File: config.mk
export PLATFORM = ihp-sg13g2
export DESIGN_NAME = pkt_send_gen
export DESIGN_NICKNAME = d
export VERILOG_FILES = /design/src/rtl/pkt_send_gen.sv
export SDC_FILE = /design/constraint.sdc
export NUM_CORES = 1
export LEC_CHECK = 0
export ABC_AREA = 0
export BUFFER_PORTS_ARGS = -buffer_cell sg13g2_buf_2
export CAP_MARGIN = 20
export CORE_ASPECT_RATIO = 1.2
export CORE_MARGIN = 18
export CORE_UTILIZATION = 45
export DETAILED_ROUTE_END_ITERATION = 10
export PLACE_DENSITY_LB_ADDON = 0.08
export SLEW_MARGIN = 10
export SYNTH_ARGS = -nofsm -noshare
export SYNTH_HDL_FRONTEND = slang
export SYNTH_SLANG_ARGS = --single-unit
File: constraint.sdc
create_clock -name clk -period 1.9 [get_ports clk]
set_input_delay 0.475 -clock clk [delete_from_list [all_inputs] [get_ports clk]]
set_output_delay 0.475 -clock clk [all_outputs]
set_load 0.01 [all_outputs]
File: src/rtl/pkt_send_gen.sv
// Per-port packet source for the shared-cache switch.
// A start pulse in IDLE emits one packet on the write interface: a header beat,
// then `length` payload beats, followed by a one-cycle done pulse.
// The priority input is named `pri` because `priority` is a reserved word in SystemVerilog.
// rst_n is synchronous and active-high: asserted = 1, despite the suffix.
module pkt_send_gen #(
    parameter  int DATA_WIDTH      = 32,
    parameter  int PORT_NUB_TOTAL  = 4,
    parameter  int PRIORITY        = 8,
    parameter  int DATA_LENGTH_MAX = 512,
    localparam int W_SEL           = $clog2(PORT_NUB_TOTAL),
    localparam int W_PRI           = $clog2(PRIORITY),
    localparam int W_LEN           = $clog2(DATA_LENGTH_MAX)
) (
    input  logic                  clk,
    input  logic                  rst_n,
    input  logic                  start,
    input  logic [W_SEL-1:0]      dest,
    input  logic [W_PRI-1:0]      pri,
    input  logic [W_LEN-1:0]      length,
    output logic                  done,
    output logic                  wr_sop,
    output logic                  wr_eop,
    output logic                  wr_vld,
    output logic [DATA_WIDTH-1:0] wr_data
);

    // The state names the beat currently on the outputs: IDLE also covers the done cycle.
    typedef enum logic [1:0] {
        IDLE = 2'd0,
        HDR  = 2'd1,
        BODY = 2'd2
    } state_t;

    state_t           state;
    logic [W_SEL-1:0] cap_dest;
    logic [W_PRI-1:0] cap_pri;
    logic [W_LEN-1:0] cap_len;
    logic [W_LEN-1:0] beat_cnt;
    logic [15:0]      seq;

    // Header: dest in the low bits, then priority, length and the sequence number. Upper bits are 0.
    function automatic logic [DATA_WIDTH-1:0] make_hdr(
        input logic [W_SEL-1:0] d,
        input logic [W_PRI-1:0] p,
        input logic [W_LEN-1:0] l,
        input logic [15:0]      s
    );
        logic [DATA_WIDTH-1:0] h;
        h                              = '0;
        h[W_SEL-1:0]                   = d;
        h[W_SEL +: W_PRI]              = p;
        h[W_SEL+W_PRI +: W_LEN]        = l;
        h[W_SEL+W_PRI+W_LEN +: 16]     = s;
        return h;
    endfunction

    // Payload beat k: the beat index in [15:0] and the sequence number in [31:16].
    function automatic logic [DATA_WIDTH-1:0] make_payload(
        input logic [W_LEN-1:0] k,
        input logic [15:0]      s
    );
        logic [DATA_WIDTH-1:0] p;
        p        = '0;
        p[15:0]  = 16'(k);
        p[31:16] = s;
        return p;
    endfunction

    // Packet FSM. Every output is driven from this one registered block.
    // NOTE: sequential state uses non-blocking (<=) so that every register samples pre-edge values.
    always_ff @(posedge clk) begin
        if (rst_n) begin
            state    <= IDLE;
            cap_dest <= '0;
            cap_pri  <= '0;
            cap_len  <= '0;
            beat_cnt <= '0;
            seq      <= '0;
            done     <= 1'b0;
            wr_sop   <= 1'b0;
            wr_eop   <= 1'b0;
            wr_vld   <= 1'b0;
            wr_data  <= '0;
        end else begin
            // Idle defaults. Each state overrides these only when it drives a beat.
            done    <= 1'b0;
            wr_sop  <= 1'b0;
            wr_eop  <= 1'b0;
            wr_vld  <= 1'b0;
            wr_data <= '0;

            case (state)
                IDLE: begin
                    if (start) begin
                        cap_dest <= dest;
                        cap_pri  <= pri;
                        cap_len  <= length;
                        wr_vld   <= 1'b1;
                        wr_sop   <= 1'b1;
                        wr_eop   <= (length == '0);
                        wr_data  <= make_hdr(dest, pri, length, seq);
                        state    <= HDR;
                    end
                end

                HDR: begin
                    if (cap_len == '0) begin
                        // The header was also the last beat.
                        done  <= 1'b1;
                        seq   <= seq + 16'd1;
                        state <= IDLE;
                    end else begin
                        beat_cnt <= W_LEN'(1);
                        wr_vld   <= 1'b1;
                        wr_eop   <= (cap_len == W_LEN'(1));
                        wr_data  <= make_payload(W_LEN'(1), seq);
                        state    <= BODY;
                    end
                end

                BODY: begin
                    if (beat_cnt == cap_len) begin
                        done  <= 1'b1;
                        seq   <= seq + 16'd1;
                        state <= IDLE;
                    end else begin
                        beat_cnt <= beat_cnt + W_LEN'(1);
                        wr_vld   <= 1'b1;
                        wr_eop   <= ((beat_cnt + W_LEN'(1)) == cap_len);
                        wr_data  <= make_payload(beat_cnt + W_LEN'(1), seq);
                    end
                end

                default: state <= IDLE;
            endcase
        end
    end

endmodule

==> results of run 1 <==
==> flip-flops by register name, summed over array words and instances, names as in the netlist <==
register	cells
beat_cnt	9
cap_len	9
wr_eop	1
wr_vld	1
wr_sop	1
wr_data	32
done	1
state	2
seq	16
==> through the flow <==
stage	setup WS [ps]	utilization, %	total power [uW]	instances	hold slack [ps]
finish	269	55.8	3500	568	303
global route	119	55.8	3640	568	268
CTS	277	55.8	3520	568	288
detailed placement	308	52.9	2440	543	295
global placement	286	52.9	2440	543	302
floorplan	613	-	2350	487	273
==> worst register-to-register path: stages, from the launching register on <==
cell,delay (ps)
dfrbpq_1,270
xnor2_1,200
nand4_1,240
or4_1,300
buf_1,200
a21oi_1,130
mux2_1,180
==> final cells by class <==
type | count | share of cell area [%]
inverters | 30 | 1.97
multi-input cells | 285 | 35.1
repair buffers | 84 | 8.90
clock buffers | 17 | 4.72
tie cells | 72 | 6.30
flip-flops and latches | 72 | 42.5
clock inverters | 8 | 0.525
==> logic make-up (layout without fill, tap and decap cells) <==
logic type      Yosys count  count (layout)  share of synthesized area, %
other cells               1              72                         0.105
simple gates            169             169                          21.7
compound gates           82              82                          12.3
flops                    72              72                          51.2
mux                      16              16                          4.51
xor+xnor                 18              18                          3.80
buf+inv                  58             139                          6.35
==> routing by layer <==
layer	vias up	track usage, %	routed length, um
Metal4	2	0.218	563
Metal3	90	10.2	4980
Metal1	1715	-	-
Metal2	1398	20.4	7580
Metal5	-	0	14
==> power breakdown <==
group | internal (uW) | switching [uW]
sequential | 2110 | 28.6
clock | 647 | 428
combinational | 100 | 182
total | 2860 | 638
==> cell usage after synthesis <==
cell / instances / area, um^2
nand2_1: 46 / 334
nor3_1: 7 / 63.5
nand3b_1: 6 / 76.2
buf_2: 5 / 45.4
a22oi_1: 9 / 97.6
mux2_1: 15 / 272
inv_1: 30 / 163
dfrbpq_1: 72 / 3530
buf_1: 17 / 123
nor4_2: 1 / 21.8
and4_1: 4 / 58.1
a21oi_2: 7 / 102
nor2_1: 39 / 283
and2_1: 8 / 72.6
a21o_1: 5 / 63.5
buf_8: 2 / 47.2
nor2b_1: 7 / 63.5
xnor2_1: 11 / 160
xor2_1: 7 / 102
nand2b_1: 5 / 45.4
nand4_1: 18 / 196
buf_4: 4 / 58.1
mux4_1: 1 / 38.1
nand3_1: 20 / 181
nor4_1: 2 / 21.8
a21oi_1: 37 / 336
or3_1: 1 / 12.7
or4_1: 4 / 58.1
or2_1: 1 / 9.07
a221oi_1: 5 / 72.6
tiehi: 1 / 7.26
o21ai_1: 19 / 172
==> path summary, 6_finish.rpt <==
kind                 endpoint  slack, ps  cells after the start
hold reg to reg   wr_data[25]        310                      2
hold / removal    wr_data[12]        300                      2
setup reg to reg      seq[12]        270                      6
setup / recovery      seq[12]        270                      6
==> run_results.csv, run 1 <==
group,metric,value,unit
power_and_ir_drop,powerDensity,421,nW/um^2
route,vias,3205,
final_layout,diodes,0,
clock_network,clk_path_buf_depth,2,
clock_network,hold_buffers,0,
critical_path,r2r-start,"beat_cnt[5]",
route,ant_nets,0,
logic_synthesis,syn_avg_cell_area,16.5,um^2
sta,fin_crit_sh,85.8,%
die,core_area,14900,um^2
die,die_h,171,um
sta,fmax,0.613,GHz
grt,antenna_found_initial,0,
sta,fin_skew,5.55,ps
logic_synthesis,synth_cells,416,
final_layout,drive_gt1_share,14.1,%
critical_path,crit_start,"beat_cnt[5]",
worst_hold_path,hold_start,"length[7]",
critical_path,critPathMaxFanout,8,
worst_hold_path,holdCritPathClass,"primary input to flip-flop",
critical_path,cp_top_family,"simple AND/OR/NAND/NOR gates",
critical_path,endpoint_kind,"flip-flop",
critical_path,startpoint_type,"flip-flop",
final_layout,multiInputGateArea,2910,um^2
sta,finalHoldViolations,0,
die,initial_core_util,46.3,%
route,first_iter_violations,200,
run_status,status,"finished with violations",
route,drt_pass1_iterations,4,
place,gp_congestion,0.483,
run_status,violations,"fanout limit",
grt,grt_start_max_net_pins,17,
route,via_per_inst,5.64,
die,chipWidth,149,um
logic_synthesis,ys_ff_latch,72,
sta,setup-tns-final,0,ps
critical_path,critPathKind,"flip-flop to flip-flop",
flow_run,maxCapViolCount,0,
sta,maxSlewViolCount,0,
grt,first_global_vias,3227,
logic_synthesis,yosysWarnings,1,
place,dpl_cell_area,7860,um^2
route,wl_per_cell,23.1,um
clock_network,htree_num_levels,4,
critical_path,crit_required,2110,ps
final_layout,seqCellArea,3530,um^2
clock_network,cts_setup_buffers,0,
final_layout,layout_common_cells,"72 x dfrbpq_1, 72 x tiehi, 53 x buf_2, 46 x nand2_1, 39 x nor2_1",
die,die_area,25500,um^2
sta,slew_headroom,80.0,%
final_layout,fin_area,8300,um^2
power_and_ir_drop,ir_drop,0.00853,V
grt,grt_pass1_wl,21.0,mm
place,portBuffers,52,
final_layout,finish.net_count,579,
place,dp_hpwl,10.3,mm
route,wl,13.1,mm
grt,track_usage,7.40,%
clock_network,insertion_delay,330,ps
clock_network,path_clk_slew,40,ps
final_layout,area_growth,20.6,%
clock_network,clock_sinks,72,
clock_network,cts_buffers,17,
logic_synthesis,netlist-cell-type-count,32,
critical_path,worstPathCellList,"xnor2_1, nand4_1, or4_1, buf_1, a21oi_1, mux2_1",
grt,grt_overflow,0,
critical_path,cpMaxStageDelayCell,"or4_1",
logic_synthesis,syn_area,6880,um^2
die,fp-row-count,35,
power_and_ir_drop,power.leakage,0.444,uW
logic_synthesis,seq_area_frac_synth,51.2,%
clock_network,cts_resized,0,
die,io_pins,53,
die,tap_cells,0,
sta,rsz0062_at_grt,"no",
critical_path,cpPeakStageDelay,300,ps
critical_path,cp.arrival,1840,ps
sta,drv_fanout,1,
sta,layout_min_cycle_time,1630,ps
route,drc,0,
final_layout,n_fill_cell,845,
sta,setup_viol,0,
clock_network,cts_tree,"done",
sta,tightest_slew,501,ps
clock_network,root_buffer,"buf_4",
critical_path,critPathBufInv,1,
(Power assumes the default switching activity.)
==> run 2, diff against run 1 <==
- ABC_AREA: 0 -> 1
- GPL_ROUTABILITY_DRIVEN: default -> 0
==> run_results.csv, run 2 <==
group,metric,value,unit
grt,track_usage,7.08,%
die,tap_cells,0,
sta,drv_fanout,1,
clock_network,hold_buffers,0,
sta,fin_skew,4.42,ps
die,die_area,23300,um^2
final_layout,finish.net_count,535,
worst_hold_path,holdCritPathClass,"primary input to flip-flop",
power_and_ir_drop,pwr-share-clk,31.2,%
route,first_iter_violations,189,
power_and_ir_drop,fin_total_pwr,3390,uW
final_layout,n_fill_cell,753,
sta,setup_viol,0,
run_status,status,"finished with violations",
critical_path,worstPathCellList,"nand2_2, nor2b_2, nand2_2, nor2b_2, nand2_2, nor2b_2, nand2_2, inv_1, nor2_1, nor2_1, nand3_1, a21oi_1",
clock_network,cts_buffers,17,
critical_path,cpMaxStageDelayCell,"dfrbpq_1",
place,dp_cells,499,
logic_synthesis,synth_cells,371,
clock_network,cts_setup_buffers,0,
critical_path,critPathMaxFanout,6,
route,vias,2783,
critical_path,rrSetupSlack,430,ps
final_layout,drive_gt1_share,16.8,%
final_layout,layout_common_cells,"72 x dfrbpq_1, 72 x tiehi, 53 x buf_2, 52 x nand2_1, 48 x nor2_1",
power_and_ir_drop,p_int,2820,uW
sta,setup_ws,434,ps
logic_synthesis,yosysWarnings,1,
power_and_ir_drop,pwr-share-seq,62.5,%
sta,fmax,0.682,GHz
die,initial_core_util,46.2,%
critical_path,endpoint_kind,"flip-flop",
logic_synthesis,syn_area,6120,um^2
grt,grt_overflow,0,
grt,antenna_found_initial,0,
final_layout,area_growth,23.6,%
place,dp_slack,440,ps
clock_network,clock_sinks,72,
final_layout,largest_register_ff_count,32,
logic_synthesis,synth.largest_area_cell,"dfrbpq_1",
power_and_ir_drop,p_sw_share,16.9,%
route,drt_pass1_iterations,4,
logic_synthesis,netlist_top_cells_count,"72 x dfrbpq_1, 52 x nand2_1, 48 x nor2_1, 39 x a21oi_1, 28 x inv_1",
die,io_pins,53,
route,drc,0,
final_layout,fin_cells,524,
route,via_per_inst,5.31,
clock_network,root_buffer,"buf_4",
clock_network,cts_tree,"done",
flow_run,maxCapViolCount,0,
grt,grt_start_max_net_pins,17,
critical_path,critPathBufInv,1,
route,wl,11.3,mm
logic_synthesis,synthTopCellsByArea,"dfrbpq_1 58%, nand2_1 6.2%, a21oi_1 5.8%",
logic_synthesis,netlist-cell-type-count,28,
place,portBuffers,52,
die,die_h,164,um
grt,first_global_vias,2801,
grt,grt_pass1_wl,18.1,mm
power_and_ir_drop,power_switching,573,uW
power_and_ir_drop,power.leakage,0.382,uW
critical_path,cpPeakStageDelay,240,ps
clock_network,path_clk_slew,40,ps
power_and_ir_drop,powerDensity,448,nW/um^2
sta,slew_headroom,87.2,%
place,dp_hpwl,8.81,mm
route,ant_nets,0,
clock_network,clk_path_buf_depth,2,
logic_synthesis,syn_avg_cell_area,16.5,um^2
critical_path,cp_top_family,"simple AND/OR/NAND/NOR gates",
final_layout,diodes,0,
sta,fin_crit_sh,77.2,%
critical_path,cp.arrival,1670,ps
final_layout,reg.largest.list,"wr_data x32, seq x16",
clock_network,cts_resized,0,
logic_synthesis,ys_ff_latch,72,
place,dpl_cell_area,7130,um^2
sta,maxSlewViolCount,0,
power_and_ir_drop,combPwrFrac,6.3,%
sta,rsz0062_at_grt,"no",
power_and_ir_drop,ir_drop,0.00509,V
critical_path,critPathKind,"flip-flop to flip-flop",
run_status,violations,"fanout limit",
logic_synthesis,synth.most_common_cell,"dfrbpq_1",
sta,layout_min_cycle_time,1470,ps
sta,finalHoldViolations,0,
clock_network,htree_num_levels,4,
critical_path,startpoint_type,"flip-flop",
sta,tightest_slew,322,ps
logic_synthesis,yosysTopAreaCellShare,57.6,%
final_layout,fin_area,7560,um^2
critical_path,cpMostUsedCell,"nand2_2",
die,core_area,13200,um^2
sta,setup-tns-final,0,ps
critical_path,crit_required,2100,ps
logic_synthesis,synth_ff_type,"dfrbpq_1",
final_layout,top_register,"wr_data",
route,wl_per_cell,21.5,um
die,fp-row-count,33,
clock_network,insertion_delay,340,ps
logic_synthesis,seq_area_frac_synth,57.6,%
die,chipWidth,142,um
==> run 2: changes by cell type in the layout (fill, tap and decap cells not counted), moves of 6 or more <==
cell      delta
nand2_2      +9
a21oi_2      -7
nor3_1      +13
nand3b_1     -6
mux2_1      -15
nand3_1      -9
a22oi_1      +8
nand4_1      -9
nand2_1      +6
o21ai_1     -13
nor2_1       +9
buf_1        -9
==> run 2: layer usage <==
metal | vias up | track usage [%] | routed length, um
Metal5 | - | 0 | 0
Metal4 | 0 | 0 | 162
Metal3 | 39 | 9.51 | 4150
Metal2 | 1223 | 20.0 | 6980
Metal1 | 1521 | - | -
==> run 2: kinds of logic (layout without fill, tap and decap cells) <==
group / after synthesis / after routing / share of synthesized area [%]
AOI/OAI and AO/OA: 62 / 62 / 9.69
xor gates and xnor gates: 12 / 12 / 2.85
buffers and inverters: 45 / 127 / 4.77
DFF: 72 / 72 / 57.6
other: 1 / 72 / 0.119
and+or+nand+nor: 179 / 179 / 24.9
==> run 2: path summary, 6_finish.rpt <==
check                endpoint  cells past startpoint         from
setup / recovery   wr_data[8]                     12  beat_cnt[1]
hold / removal         seq[8]                      2        rst_n
setup reg to reg   wr_data[8]                     12  beat_cnt[1]
hold reg to reg   wr_data[15]                      2       seq[1]
==> run 2: layout make-up <==
| class | count | area [um^2] | area share [%] |
|---|---|---|---|
| sequential | 72 | 3530 | 46.6 |
| multi-input combinational | 253 | 2290 | 30.3 |
| timing repair buffer | 73 | 626 | 8.28 |
| clock inverter | 8 | 43.5 | 0.576 |
| inverter | 29 | 160 | 2.11 |
| tie | 72 | 523 | 6.91 |
| clock buffer | 17 | 392 | 5.18 |
==> run 2: per-stage QoR <==
step | hold slack [ps] | util, %
floorplan | 276 | -
global placement | 294 | 53.9
detailed placement | 292 | 53.9
CTS | 263 | 57.2
global route | 251 | 57.2
finish | 275 | 57.2
==> run 2: worst reg2reg max path, stage delays in order, from the launching register on <==
cell and delay, ps:
dfrbpq_1 240, nand2_2 100, nor2b_2 70, nand2_2 80
nor2b_2 150, nand2_2 100, nor2b_2 120, nand2_2 90
inv_1 40, nor2_1 40, nor2_1 70, nand3_1 130
a21oi_1 100
==> run 2: power groups by stage <==
| stage | Sequential (uW) | Clock [uW] | Combinational (uW) |
|---|---|---|---|
| 3_3_place_gp | 2140 | 0 | 212 |
| 3_5_place_dp | 2140 | 0 | 214 |
| 4_1_cts | 2120 | 1080 | 214 |
| 5_1_grt | 2120 | 1150 | 243 |
| 6_report | 2120 | 1060 | 214 |
| 2_1_floorplan | 2140 | 0 | 141 |
==> run 3, diff against run 2 <==
- ABC_AREA: 1 -> 0
- clock period: 1.9 -> 1.23 ns (I/O delays scaled with it)
==> run_results.csv, run 3 (same netlist as run 1, synthesis figures left out) <==
group,metric,value,unit
power_and_ir_drop,fin_total_pwr,5640,uW
route,wl,14.7,mm
place,portBuffers,52,
die,tap_cells,0,
sta,drv_fanout,1,
final_layout,drive_gt1_share,19.7,%
grt,first_global_vias,3519,
route,drc,0,
grt,grt_start_max_net_pins,17,
place,dp_slack,-166,ps
clock_network,cts_tree,"done",
clock_network,cts_buffers,17,
clock_network,insertion_delay,340,ps
critical_path,cp.arrival,1560,ps
final_layout,largest_register_ff_count,32,
sta,maxSlewViolCount,0,
clock_network,hold_buffers,0,
die,die_h,171,um
clock_network,htree_num_levels,4,
sta,rsz0062_at_grt,"yes",
sta,fin_crit_sh,109,%
grt,track_usage,8.15,%
sta,setup_ws,-114,ps
sta,slew_headroom,91.9,%
clock_network,clk_path_buf_depth,2,
grt,antenna_found_initial,0,
flow_run,maxCapViolCount,0,
critical_path,cpPeakStageDelay,210,ps
route,wl_metal2,8.57,mm
final_layout,area_growth,36.0,%
route,ant_nets,0,
sta,fin_skew,7.88,ps
critical_path,startpoint_type,"flip-flop",
grt,grt_overflow,0,
final_layout,n_fill_cell,812,
final_layout,diodes,0,
sta,tightest_slew,203,ps
sta,finalHoldViolations,0,
clock_network,clock_sinks,72,
final_layout,fin_area,9360,um^2
critical_path,critPathMaxFanout,8,
place,dpl_cell_area,8570,um^2
worst_hold_path,holdCritPathClass,"primary input to flip-flop",
die,initial_core_util,46.3,%
clock_network,root_buffer,"buf_4",
route,first_iter_violations,210,
route,via_per_inst,5.29,
final_layout,finish.net_count,685,
die,fp-row-count,35,
critical_path,cpMaxStageDelayCell,"dfrbpq_2",
final_layout,top_register,"wr_data",
power_and_ir_drop,powerDensity,602,nW/um^2
power_and_ir_drop,power.leakage,0.387,uW
critical_path,critPathKind,"flip-flop to flip-flop",
grt,grt_pass1_wl,23.1,mm
final_layout,reg.largest.list,"wr_data x32, seq x16",
route,drt_pass1_iterations,4,
sta,layout_min_cycle_time,1340,ps
sta,setup_viol,52,
critical_path,worstPathCellList,"xnor2_1, nand4_1, buf_1, or4_1, buf_4, a21oi_2, mux2_1",
critical_path,endpoint_kind,"flip-flop",
final_layout,final_common_cell,"buf_1",
route,wl_per_cell,21.7,um
run_status,status,"finished with violations",
die,chipWidth,149,um
sta,fmax,0.744,GHz
die,io_pins,53,
clock_network,path_clk_slew,30,ps
route,wl_metal3,5.10,mm
route,vias,3565,
run_status,violations,"fanout limit, setup timing",
power_and_ir_drop,ir_drop,0.00611,V
final_layout,layout_common_cells,"106 x buf_1, 72 x tiehi, 68 x buf_2, 62 x dfrbpq_1, 46 x nand2_1",
route,metal4_length,948,um
critical_path,crit_required,1440,ps
die,die_area,25500,um^2
place,dp_hpwl,11.7,mm
die,core_area,14900,um^2
-- run 3: cell count changes in the layout (fill, tap and decap cells not counted), moves of 11 or more --
cell,delta
buf_1,+86
a21oi_2,+15
buf_2,+15
mux2_1,+15
nor3_1,-15
o21ai_1,+13
nor2_1,-11
-- run 3: path summary, 6_finish.rpt --
path | startpoint | end | slack [ps] | cells past startpoint
max | cap_len[6] | seq[14] | -110 | 7
min | length[8] | wr_data[13] | 130 | 2
max reg2reg | cap_len[6] | seq[14] | -110 | 7
min reg2reg | seq[13] | wr_data[27] | 300 | 2
-- run 3: cell type report --
| class | count | area [um^2] | area share (%) |
|---|---|---|---|
| Sequential cell | 72 | 3550 | 37.9 |
| Clock inverter | 8 | 43.5 | 0.465 |
| Multi-Input combinational cell | 285 | 2990 | 31.9 |
| Timing Repair Buffer | 190 | 1700 | 18.2 |
| Clock buffer | 17 | 392 | 4.19 |
| Tie cell | 72 | 523 | 5.58 |
| Inverter | 30 | 165 | 1.76 |
-- run 3: critical path: cells and delay by family (launching register included) --
family	cells	cell delay [ps]
AND/OR/NAND/NOR	2	400
buffers and inverters	2	230
flip-flops	1	210
multiplexers	1	180
XOR/XNOR	1	120
AO/OA/AOI/OAI	1	80
-- run 3: per-stage QoR --
stage / instances / utilization (%) / hold WS, ps / TNS, ps
CTS: 671 / 62.3 / 117 / -2010
floorplan: 487 / - / 273 / -28.4
detailed placement: 627 / 57.7 / 291 / -4870
finish: 674 / 63.0 / 134 / -3310
global placement: 627 / 57.7 / 290 / -3260
global route: 674 / 63.0 / 88.3 / -9540
-- run 3: where the power goes --
| group | switching (uW) | internal (uW) | total, uW |
|---|---|---|---|
| Sequential | 30.6 | 3270 | 3300 |
| Clock | 657 | 999 | 1660 |
| Combinational | 359 | 324 | 683 |
-- run 3: timing repair --
action	CTS	global route
pin swaps	20	21
resized for setup	27	12
setup endpoints to repair	53	54
setup buffers	19	3
-- run 3: layer usage --
metal,vias to the layer above,share of wire (%),global-route usage [%]
Metal1,1931,-,-
Metal4,2,6.5,0.417
Metal2,1515,58,23.7
Metal3,117,35,10.2
Metal5,-,0.22,0
